**src/rtl/sprite_scaler_renderer.sv**
```systemverilog
// Three-stage sprite renderer: box test and ROM addressing, palette index register,
// then transparency and background resolution into a registered pixel colour.
module sprite_scaler_renderer #(
    parameter int SPR_W      = 64,
    parameter int SPR_H      = 48,
    parameter int SCALE_LOG2 = 3,
    parameter int IDX_W      = 4,
    parameter bit TRANSP_EN  = 1'b1,
    parameter int TRANSP_IDX = 0,
    parameter int V_ACTIVE   = 480,
    parameter int ADDR_W     = $clog2(SPR_W * SPR_H)
) (
    input  logic              vga_clk,
    input  logic              reset,
    input  logic [9:0]        DrawX,
    input  logic [9:0]        DrawY,
    input  logic              blank,
    input  logic [9:0]        pos_x,
    input  logic [9:0]        pos_y,
    input  logic              enable,
    input  logic [3:0]        bg_red,
    input  logic [3:0]        bg_green,
    input  logic [3:0]        bg_blue,
    output logic [ADDR_W-1:0] rom_addr,
    input  logic [IDX_W-1:0]  rom_q,
    output logic [IDX_W-1:0]  pal_index,
    input  logic [3:0]        pal_red,
    input  logic [3:0]        pal_green,
    input  logic [3:0]        pal_blue,
    output logic [3:0]        red,
    output logic [3:0]        green,
    output logic [3:0]        blue,
    output logic              opaque
);

    localparam int BOX_W = SPR_W << SCALE_LOG2;
    localparam int BOX_H = SPR_H << SCALE_LOG2;

    logic [9:0]        r_px;
    logic [9:0]        r_py;
    logic              r_en;

    logic [ADDR_W-1:0] r_rom_addr;
    logic              r_inbox_1;
    logic              r_blank_1;

    logic [IDX_W-1:0]  r_q_2;
    logic              r_inbox_2;
    logic              r_blank_2;

    logic [3:0]        r_red;
    logic [3:0]        r_green;
    logic [3:0]        r_blue;
    logic              r_opaque;

    logic              w_latch;
    logic signed [11:0] w_dx;
    logic signed [11:0] w_dy;
    logic              w_inbox;
    int                w_col;
    int                w_row;
    logic [ADDR_W-1:0] w_addr;
    logic              w_transp;
    logic              w_draw;

    // Position is only sampled once per frame, on the first blanked line.
    assign w_latch = (DrawY == 10'(V_ACTIVE)) && (DrawX == 10'd0);

    always_ff @(posedge vga_clk or posedge reset) begin
        if (reset) begin
            r_px <= '0;
            r_py <= '0;
            r_en <= 1'b0;
        end else if (w_latch) begin
            r_px <= pos_x;
            r_py <= pos_y;
            r_en <= enable;
        end
    end

    // Zero-extended 12-bit difference: sign bit set means left of / above the sprite.
    assign w_dx = signed'({2'b00, DrawX}) - signed'({2'b00, r_px});
    assign w_dy = signed'({2'b00, DrawY}) - signed'({2'b00, r_py});

    always_comb begin
        w_inbox = 1'b0;
        w_col   = 0;
        w_row   = 0;
        w_addr  = '0;
        w_inbox = r_en && !w_dx[11] && !w_dy[11]
                  && (int'(w_dx) < BOX_W) && (int'(w_dy) < BOX_H);
        w_col   = int'(w_dx) >>> SCALE_LOG2;
        w_row   = int'(w_dy) >>> SCALE_LOG2;
        if (w_inbox) begin
            w_addr = ADDR_W'(w_row * SPR_W + w_col);
        end
    end

    always_ff @(posedge vga_clk or posedge reset) begin
        if (reset) begin
            r_rom_addr <= '0;
            r_inbox_1  <= 1'b0;
            r_blank_1  <= 1'b0;
        end else begin
            r_rom_addr <= w_addr;
            r_inbox_1  <= w_inbox;
            r_blank_1  <= blank;
        end
    end

    always_ff @(posedge vga_clk or posedge reset) begin
        if (reset) begin
            r_q_2     <= '0;
            r_inbox_2 <= 1'b0;
            r_blank_2 <= 1'b0;
        end else begin
            r_q_2     <= rom_q;
            r_inbox_2 <= r_inbox_1;
            r_blank_2 <= r_blank_1;
        end
    end

    assign w_transp = TRANSP_EN && (r_q_2 == IDX_W'(TRANSP_IDX));
    assign w_draw   = r_inbox_2 && !w_transp;

    always_ff @(posedge vga_clk or posedge reset) begin
        if (reset) begin
            r_red    <= '0;
            r_green  <= '0;
            r_blue   <= '0;
            r_opaque <= 1'b0;
        end else if (!r_blank_2) begin
            r_red    <= '0;
            r_green  <= '0;
            r_blue   <= '0;
            r_opaque <= 1'b0;
        end else if (w_draw) begin
            r_red    <= pal_red;
            r_green  <= pal_green;
            r_blue   <= pal_blue;
            r_opaque <= 1'b1;
        end else begin
            r_red    <= bg_red;
            r_green  <= bg_green;
            r_blue   <= bg_blue;
            r_opaque <= 1'b0;
        end
    end

    assign rom_addr  = r_rom_addr;
    assign pal_index = r_q_2;
    assign red       = r_red;
    assign green     = r_green;
    assign blue      = r_blue;
    assign opaque    = r_opaque;

endmodule

```
**config.mk**
```make
export PLATFORM = asap7
export DESIGN_NAME = sprite_scaler_renderer
export DESIGN_NICKNAME = d
export VERILOG_FILES = /design/src/rtl/sprite_scaler_renderer.sv
export SDC_FILE = /design/constraint.sdc
export NUM_CORES = 1
export LEC_CHECK = 0
export BUFFER_PORTS_ARGS = -buffer_cell BUFx2_ASAP7_75t_R
export CAP_MARGIN = 20
export CORE_MARGIN = 1.5
export CORE_UTILIZATION = 54
export CORNER = BC
export DETAILED_ROUTE_END_ITERATION = 16
export HOLD_SLACK_MARGIN = 15.0
export MAX_ROUTING_LAYER = M5
export PLACE_DENSITY = 0.81
export SYNTH_ARGS = -nofsm -noshare
export SYNTH_HDL_FRONTEND = slang
export SYNTH_SLANG_ARGS = --single-unit
```
**constraint.sdc**
```tcl
# times in ps, capacitances in fF
create_clock -name vga_clk -period 410 [get_ports vga_clk]
set_clock_uncertainty 15 [all_clocks]
set_input_delay 61.5 -clock vga_clk [delete_from_list [all_inputs] [get_ports vga_clk]]
set_output_delay 61.5 -clock vga_clk [all_outputs]
set_load 3 [all_outputs]
```
==> results by group, run 1 <==
Run status
  – Status: complete, no violations

Final layout
  – Fillers: 418
  – Area growth, synth to finish: 34.3%
  – Nets@finish: 581
  – Diode count: 0
  – Share of layout cells above drive strength 1: 0.523
  – Reg area: 20.5 sq um
  – Footprint of the multi-input gates: 22.5 sq um

STA
  – Max_slew headroom: 0.546
  – Hold Vio Cnt, Final: 0
  – Max-slew violation count: 0
  – Worst hold slack: 17.0 ps
  – TNS Setup: 0 ps
  – Worst setup margin: 54.6 ps
  – Achievable clock frequency: 2810 MHz
  – Slew @ Worst Pin: 145 ps
  – RSZ-0062 raised after global routing: false
  – Crit path time final: 355 ps
  – # setup viols final: 0
  – Tcrit/Tclk final: 0.867

Yosys
  – Top_reg_cell synth: DFFASRHQNx1
  – Post-Synthesis Cells: 302
  – Synth warn: 1
  – Mapped Area: 45.7 sq um
  – Synth top cells by count: DFFASRHQNx1, NAND2x1, INVx1, OA21x2, XNOR2x2
  – Post-synth ARST share: 1.00
  – Avg Cell Area, Syn: 0.151 sq um
  – Most frequent cell after synthesis: DFFASRHQNx1
  – Top cell type's share of synthesized area: 0.448
  – Seq/Total Area, Yosys: 0.448
  – Main area contributors after synthesis: DFFASRHQNx1, NAND2x1, OA21x2
  – Yosys top cell by area: DFFASRHQNx1
  – Count of state elements after synthesis: 54
  – Synth unique cells: 37

CTS
  – Post-CTS setup buffer count: 0
  – Maximum clock insertion buffer count: 2
  – CTS sink cnt: 54
  – Htree depth: 2
  – Clock Latency Late Sink: 42 ps
  – Root buffer cell: BUFx2
  – CTS clock-pin slew for the worst setup and hold paths: 34 ps
  – Hold-fix buffers at CTS: 47
  – Number of buffers created by CTS: 5
  – Post-cts gate resize count: 0
  – CTS tree: built

Route
  – DRT antenna net count: 0
  – Routed vias/inst: 5.91
  – Via count: 3398
  – WL M2: 332 microns
  – DR WL M3: 464 microns
  – Routed WL: 946 microns
  – Initial DRC Count: 50
  – WL M4: 73 microns
  – Drt wl/cell: 1.65 microns
  – Number of remaining DRC errors: 0
  – Pre-antenna DRT Iters: 3

Placed design
  – I/O Buffers: 100
  – Final HPWL from detailed placement: 739 microns
  – Post-place setup slack: 37.4 ps
  – Gpl congestion: 0.551

Global route
  – Total GRT Usage: 0.0996
  – Vias in the first global route: 3320
  – GRT Residual Overflow: 0
  – First-pass GRT wire length: 1510 microns
  – Largest net degree at the start of global routing: 33

Min path
  – Hold crit path type: reg -> reg
  – Hold EP: r_inbox_2
  – Hold path cells: 1
  – Hold Startpoint: r_inbox_1

Power
  – Internal power: 0.000233 W
  – Sw Share: 0.295
  – Static Leak: 35.3 nW
  – Net Sw Power: 0.0000973 W
  – Flop pwr share: 0.450
  – Clock power share: 0.326
  – Pwr dens: 5380 nW/um^2
  – Maximum vdd drop: 0.00174 V
  – Comb pwr share: 0.224

Critical path
  – Reg2reg setup slack: 55 ps
  – Origin of the critical flop-to-flop path: r_py[1]
  – Crit path max fanout: 13
  – Setup crit start: r_py[1]
  – Worst Path Buf+Inv: 2
  – Crit end category: register
  – Family with the most delay on the worst path: compound AO/OA/AOI/OAI gates
  – Most frequent CP cell: MAJx2
  – Crit-path cells: OA22x2 > AO21x1 > MAJx2 > MAJx2 > INVx1 > FAx1 > MAJx2 > AO221x1 > NAND2x1 > OAI21x1 > OR4x1 > AOI211x1 > BUFx3 > OA31x2
  – FF-to-FF path depth: 14
  – CP arrival: 370 ps
  – Critical Path Source Type: register
  – Critical setup path kind: reg -> reg
  – RR Endpoint: rom_addr[10]
  – Critical Path RT: 424 ps
  – Slowest CP cell: DFFASRHQNx1
  – Worst stage delay on the critical path: 55 ps

Die
  – Die H: 12.2 microns
  – Initial Utilization: 0.559
  – Die Area: 149 sq um
  – Placement row count: 33
  – I/O pin count: 101
  – Core area: 81.8 sq um
  – Die X-Extent: 12.2 microns

Run
  – Reported max-cap violation count: 0
power by group through the flow:
stage / Combinational (W) / Sequential [W] / Clock [W]
6_report: 0.0000740 / 0.000149 / 0.000108
3_3_place_gp: 0.0000616 / 0.000153 / 0
4_1_cts: 0.0000720 / 0.000149 / 0.000110
3_5_place_dp: 0.0000622 / 0.000153 / 0
5_1_grt: 0.0000773 / 0.000149 / 0.000114
2_1_floorplan: 0.0000386 / 0.000152 / 0
cells by family (layout without fill, tap and decap cells):
| group | after synthesis | after routing | share of synthesized area |
|---|---|---|---|
| AO/OA/AOI/OAI | 71 | 71 | 0.186 |
| other | 1 | 54 | 0.000956 |
| buffers and inverters | 50 | 204 | 0.0587 |
| adder cells (fa/ha/maj) | 13 | 13 | 0.0389 |
| XOR/XNOR | 26 | 26 | 0.0921 |
| flip-flops | 54 | 54 | 0.448 |
| AND/OR/NAND/NOR | 87 | 87 | 0.176 |
registers in the layout, summed over array words and instances, names as in the netlist, 4 cells and up:
| name | count |
|---|---|
| rom_addr | 12 |
| r_px | 10 |
| r_py | 10 |
| blue | 4 |
| green | 4 |
| pal_index | 4 |
| red | 4 |
metal layers:
layer | track usage | share of wire | vias up
M7 | - | 0 | -
M5 | 0.0403 | 0.080 | 0
M3 | 0.156 | 0.49 | 193
M4 | 0.0210 | 0.077 | 61
M1 | - | - | 1334
M6 | - | 0 | 0
M2 | 0.157 | 0.35 | 1810
stage by stage:
step	instances	power, W	instance area [sq um]	util
3_5_place_dp	512	0.000216	56.6	0.691
4_1_cts	567	0.000330	60.8	0.744
3_3_place_gp	512	0.000215	56.6	0.691
2_1_floorplan	355	0.000191	48.1	-
5_1_grt	575	0.000340	61.4	0.751
6_report	575	0.000330	61.4	0.751
cells in the final DEF, fill, tap and decap left out, types with 3 or more instances in the layout:
| cell | synthesis | layout |
|---|---|---|
| AO22x1 | 3 | 3 |
| TIEHIx1 | 1 | 54 |
| AO21x1 | 7 | 7 |
| OA21x2 | 30 | 30 |
| OR2x2 | 9 | 9 |
| DFFASRHQNx1 | 54 | 54 |
| INVx1 | 37 | 37 |
| NAND2x1 | 49 | 49 |
| AOI21x1 | 13 | 13 |
| MAJx2 | 12 | 12 |
| OR5x1 | 3 | 3 |
| OR4x1 | 3 | 3 |
| BUFx3 | 3 | 4 |
| XOR2x2 | 9 | 9 |
| OA31x2 | 5 | 5 |
| AND2x4 | 4 | 4 |
| XNOR2x2 | 14 | 14 |
| BUFx2 | 9 | 161 |
| AND2x2 | 9 | 9 |
| AND3x1 | 4 | 4 |
final cells by class:
| class | instances | area share |
|---|---|---|
| well taps | 66 | 0.0313 |
| tie cells | 54 | 0.0385 |
| flip-flops and latches | 54 | 0.333 |
| inverters | 37 | 0.0264 |
| repair buffers | 159 | 0.190 |
| clock buffers | 8 | 0.0138 |
| multi-input cells | 197 | 0.367 |
worst max-delay path by stage:
stage,to,slack [ps],cells after the start
6_report,rom_addr[10],55,14
5_1_grt,rom_addr[10],45,14
4_1_cts,rom_addr[10],55,14
3_5_place_dp,rom_addr[10],37,15
3_3_place_gp,rom_addr[10],43,15
2_1_floorplan,rom_addr[11],63,14
No activity file was read; power rests on OpenSTA's default activity.
==> run 2: changes to the inputs <==
Settings changed: CORE_MARGIN 1.5 to 0.75, MAX_ROUTING_LAYER M5 to not set.
==> run 2 against run 1 <==
Net effect:
- first-iteration DRC count decreased by 18%
- worst setup slack got worse by 1.2 ps
- routed wire length decreased by 11%
- via count decreased by 0.97%
- largest cell class unchanged
- die area decreased by 23%
- critical path depth unchanged
- clock power decreased by 16%
- fmax decreased by 0.33%
- combinational power about the same
- sequential share of layout area increased by 0.13 points
==> results by group, run 2 (synthesis gave the netlist of run 1 again) <==
Critical path
  – Reg2reg setup slack: 53 ps
  – Critical Path Source Type: register
  – Critical setup path kind: reg -> reg
  – Crit-path cells: OA22x2 > AO21x1 > MAJx2 > MAJx2 > INVx1 > FAx1 > MAJx2 > AO221x1 > NAND2x1 > OAI21x1 > OR4x1 > AOI211x1 > BUFx3 > OA31x2
  – Crit end category: register
  – Critical Path RT: 426 ps
  – Crit path max fanout: 13
  – FF-to-FF path depth: 14
  – Worst stage delay on the critical path: 56 ps
  – CP arrival: 372 ps
  – Origin of the critical flop-to-flop path: r_py[1]
  – Family with the most delay on the worst path: compound AO/OA/AOI/OAI gates
  – Slowest CP cell: DFFASRHQNx1
  – RR Endpoint: rom_addr[10]
  – Worst Path Buf+Inv: 2
  – Most frequent CP cell: MAJx2

Min path
  – Hold EP: r_inbox_2
  – Hold path cells: 1
  – Hold Startpoint: r_inbox_1
  – Hold crit path type: reg -> reg

Final layout
  – Leading cell type in the layout, fill and taps excluded: BUFx2
  – Final core area utilization: 0.748
  – Share of layout cells above drive strength 1: 0.522
  – Area growth, synth to finish: 33.8%
  – Most frequent cells in the layout: BUFx2, DFFASRHQNx1, TIEHIx1
  – Max reg flops: 12
  – Nets@finish: 580
  – Diode count: 0

STA
  – Max_slew headroom: 0.584
  – Tcrit/Tclk final: 0.870
  – TNS Setup: 0 ps
  – Max-slew violation count: 0
  – # setup viols final: 0
  – Slew @ Worst Pin: 133 ps
  – Crit path time final: 357 ps
  – Achievable clock frequency: 2800 MHz
  – Hold Vio Cnt, Final: 0
  – RSZ-0062 raised after global routing: false

CTS
  – CTS clock-pin slew for the worst setup and hold paths: 39 ps
  – Root buffer cell: BUFx2
  – Htree depth: 2
  – Clock Latency Late Sink: 45 ps
  – CTS sink cnt: 54
  – Post-CTS setup buffer count: 0
  – Maximum clock insertion buffer count: 2
  – Number of buffers created by CTS: 5
  – CTS tree: built

Route
  – Via count: 3365
  – Routed WL: 846 microns
  – Routed vias/inst: 5.86
  – DRT antenna net count: 0
  – Pre-antenna DRT Iters: 4
  – Drt wl/cell: 1.47 microns
  – Initial DRC Count: 41
  – Number of remaining DRC errors: 0

Die
  – Die H: 10.7 microns
  – Placement row count: 33
  – Die X-Extent: 10.7 microns
  – Initial Utilization: 0.559
  – I/O pin count: 101
  – Core area: 81.8 sq um
  – Die Area: 115 sq um

Placed design
  – Gpl congestion: 0.547
  – I/O Buffers: 100
  – Final HPWL from detailed placement: 646 microns

Global route
  – GRT Residual Overflow: 0
  – Total GRT Usage: 0.0967
  – Largest net degree at the start of global routing: 55
  – Vias in the first global route: 3488
  – First-pass GRT wire length: 1440 microns

Power
  – Static Leak: 35.0 nW
  – Maximum vdd drop: 0.00178 V
  – Pwr dens: 5130 nW/um^2

Run status
  – Status: complete, no violations

Run
  – Reported max-cap violation count: 0
run 2: stage by stage:
step | power [W] | hold WS, ps | area (sq um) | setup WS [ps] | cells
after floorplan | 0.000191 | 15.8 | 48.1 | 62.8 | 355
after global placement | 0.000215 | 16.1 | 56.5 | 43.3 | 511
after detailed placement | 0.000216 | 16.1 | 56.5 | 38.0 | 511
after CTS | 0.000315 | 17.0 | 61.2 | 54.2 | 574
after global routing | 0.000324 | 17.9 | 61.2 | 44.4 | 574
final | 0.000314 | 17.1 | 61.2 | 53.4 | 574
run 2: what timing repair did:
item,CTS,global route
hold buffers,55,0
endpoints found under the setup margin,0,0
gates resized for setup,0,0
endpoints found under the hold margin,38,0
run 2: cell type report:
| cell class | instances | area, sq um |
|---|---|---|
| repair buffers | 158 | 11.6 |
| multi-input cells | 197 | 22.5 |
| clock inverters | 3 | 0.277 |
| clock buffers | 5 | 0.365 |
| fillers | 437 | 20.6 |
| inverters | 37 | 1.62 |
| tie cells | 54 | 2.36 |
| well taps | 66 | 1.92 |
| flip-flops and latches | 54 | 20.5 |
run 2: worst max-delay path by stage:
stage / slack, ps / depth (start not counted) / to / start
finish: 53 / 14 / rom_addr[10] / r_py[1]
global route: 44 / 14 / rom_addr[10] / r_py[1]
CTS: 54 / 14 / rom_addr[10] / r_py[1]
detailed placement: 38 / 15 / rom_addr[10] / DrawY[1]
global placement: 43 / 15 / rom_addr[10] / DrawY[1]
floorplan: 63 / 14 / rom_addr[11] / DrawY[0]
run 2: metal layers:
layer	up-vias	share of wire	track usage	wire (microns)
M1	1333	-	-	-
M2	1756	0.32	0.186	271
M3	209	0.53	0.218	445
M4	67	0.090	0.0278	76
M5	0	0.060	0.0376	51
M6	0	0	0	0
M7	-	0	0	0
run 2: power breakdown:
part / internal, W / switching, W / total (W)
combinational: 0.0000392 / 0.0000346 / 0.0000739
sequential: 0.000146 / 0.00000250 / 0.000149
clock: 0.0000231 / 0.0000678 / 0.0000910
run 2: worst reg2reg max path, stage delays in order (launching register included):
cell,delay [ps]
DFFASRHQNx1,56
OA22x2,25
AO21x1,18
MAJx2,22
MAJx2,21
INVx1,9
FAx1,20
MAJx2,26
AO221x1,25
NAND2x1,11
OAI21x1,7
OR4x1,27
AOI211x1,11
BUFx3,24
OA31x2,25
==> run 3: changes to the inputs <==
Settings changed: PLACE_DENSITY 0.81 to not set, PLACE_DENSITY_LB_ADDON set to 0.15, SETUP_SLACK_MARGIN set to 2.0.
Clock period 410 ps to 400 ps, I/O delays scaled along.
==> run 3 against run 2 <==
Net effect:
- core utilization increased by 0.27 points
- critical path depth stayed put
- worst hold slack lost 0.066 ps
- sequential cell count unchanged
- critical path type unchanged
- design area up 0.36%
- critical endpoint unchanged
- worst setup slack got worse by 9.4 ps
- via count is essentially flat
- die area stayed put
==> results by group, run 3 (synthesis gave the netlist of run 1 again) <==
Global route
  – Total GRT Usage: 0.0951
  – Vias in the first global route: 3428
  – First-pass GRT wire length: 1410 microns
  – Largest net degree at the start of global routing: 39
  – GRT Residual Overflow: 0

Final layout
  – Max reg flops: 12
  – Footprint of the multi-input gates: 22.5 sq um
  – Nets@finish: 580
  – Diode count: 0
  – Area growth, synth to finish: 34.2%
  – Leading cell type in the layout, fill and taps excluded: BUFx2
  – Share of layout cells above drive strength 1: 0.522
  – Non-Filler Instances: 574
  – Final Cell Area: 61.4 sq um
  – Fillers: 437
  – Most frequent cells in the layout: BUFx2, DFFASRHQNx1, TIEHIx1
  – Reg area: 20.5 sq um

CTS
  – Number of buffers created by CTS: 5
  – Htree depth: 2
  – CTS sink cnt: 54
  – Post-cts gate resize count: 0
  – Root buffer cell: BUFx2
  – CTS clock-pin slew for the worst setup and hold paths: 40 ps
  – Clock Latency Late Sink: 45 ps
  – Post-CTS setup buffer count: 0
  – CTS tree: built
  – Maximum clock insertion buffer count: 2

Route
  – Number of remaining DRC errors: 0
  – DRT antenna net count: 0
  – Pre-antenna DRT Iters: 4
  – DR WL M3: 439 microns
  – Via count: 3366
  – Drt wl/cell: 1.48 microns
  – WL M2: 287 microns
  – Routed WL: 850 microns
  – Initial DRC Count: 79
  – Routed vias/inst: 5.86
  – WL M4: 65 microns

Placed design
  – DP Area: 56.5 sq um
  – Placed Instances: 511
  – I/O Buffers: 100
  – Final HPWL from detailed placement: 657 microns
  – Gpl congestion: 0.561

Die
  – Initial Utilization: 0.559
  – Core area: 81.8 sq um
  – Die X-Extent: 10.7 microns
  – Die H: 10.7 microns
  – Placement row count: 33
  – Die Area: 115 sq um
  – I/O pin count: 101

Power
  – Maximum vdd drop: 0.00193 V
  – Comb pwr share: 0.234
  – Net Sw Power: 0.000109 W
  – Internal power: 0.000214 W
  – Static Leak: 35.1 nW
  – Flop pwr share: 0.471
  – Sw Share: 0.338
  – Clock power share: 0.295
  – Pwr dens: 5280 nW/um^2

Critical path
  – Origin of the critical flop-to-flop path: r_py[1]
  – Crit end category: register
  – Crit path max fanout: 13
  – FF-to-FF path depth: 14
  – Reg2reg setup slack: 44 ps
  – Critical Path RT: 416 ps
  – Critical Path Source Type: register
  – Critical setup path kind: reg -> reg
  – RR Endpoint: rom_addr[10]
  – CP arrival: 372 ps

Run
  – Reported max-cap violation count: 0

STA
  – RSZ-0062 raised after global routing: false
  – TNS Setup: 0 ps
  – # setup viols final: 0
  – Slew @ Worst Pin: 152 ps
  – Hold Vio Cnt, Final: 0
  – Worst hold slack: 17.0 ps
  – Max-slew violation count: 0
  – Achievable clock frequency: 2810 MHz
  – Max_slew headroom: 0.526
  – Tcrit/Tclk final: 0.890
  – Crit path time final: 356 ps

Min path
  – Hold Startpoint: r_blank_1
  – Hold EP: r_blank_2
  – Hold crit path type: reg -> reg
  – Hold path cells: 1

Run status
  – Status: complete, no violations
==> run 3: timing repair <==
| item | 4_1_cts | 5_1_grt |
|---|---|---|
| hold endpoints to repair | 38 | 0 |
| hold buffers | 55 | 0 |
| setup endpoints to repair | 0 | 0 |
==> run 3: how the worst max path moves through the flow <==
stage / startpoint / endpoint / slack, ps
2_1_floorplan: DrawY[0] / rom_addr[11] / 54
3_3_place_gp: DrawY[1] / rom_addr[10] / 34
3_5_place_dp: DrawY[1] / rom_addr[10] / 29
4_1_cts: r_py[1] / rom_addr[10] / 46
5_1_grt: r_py[1] / rom_addr[2] / 34
6_report: r_py[1] / rom_addr[10] / 44
==> run 3: worst max-delay path, stage by stage (launching register included) <==
cell and delay, ps:
DFFASRHQNx1 56, OA22x2 25, AO21x1 18, MAJx2 22, MAJx2 20, INVx1 9, FAx1 20, MAJx2 27
AO221x1 25, NAND2x1 11, OAI21x1 7, OR4x1 27, AOI211x1 11, BUFx3 24, OA31x2 24
==> run 3: final cells by class <==
| cell class | count | share of cell area |
|---|---|---|
| clock buffers | 5 | 0.00594 |
| clock inverters | 3 | 0.00807 |
| inverters | 37 | 0.0264 |
| multi-input cells | 197 | 0.367 |
| flip-flops and latches | 54 | 0.333 |
| well taps | 66 | 0.0313 |
| tie cells | 54 | 0.0385 |
| repair buffers | 158 | 0.189 |
==> run 3: stage by stage <==
stage / setup slack, ps / power (W) / util
4_1_cts: 45.8 / 0.000325 / 0.751
6_report: 44.0 / 0.000324 / 0.751
3_3_place_gp: 34.5 / 0.000220 / 0.691
3_5_place_dp: 29.0 / 0.000221 / 0.691
2_1_floorplan: 54.3 / 0.000196 / -
5_1_grt: 33.8 / 0.000333 / 0.751
==> run 3: routing by layer <==
metal / up-vias / part of all wire / track usage
M1: 1332 / - / -
M2: 1779 / 0.34 / 0.191
M3: 188 / 0.52 / 0.209
M4: 67 / 0.076 / 0.0256
M5: 0 / 0.067 / 0.0372
M6: 0 / 0 / 0
M7: - / 0 / 0
==> run 3: power by group through the flow <==
| stage | Sequential [W] | Combinational, W | Clock, W |
|---|---|---|---|
| after floorplan | 0.000156 | 0.0000395 | 0 |
| after global placement | 0.000157 | 0.0000631 | 0 |
| final | 0.000153 | 0.0000757 | 0.0000957 |
| after CTS | 0.000153 | 0.0000753 | 0.0000969 |
| after detailed placement | 0.000157 | 0.0000637 | 0 |
| after global routing | 0.000153 | 0.0000795 | 0.000101 |
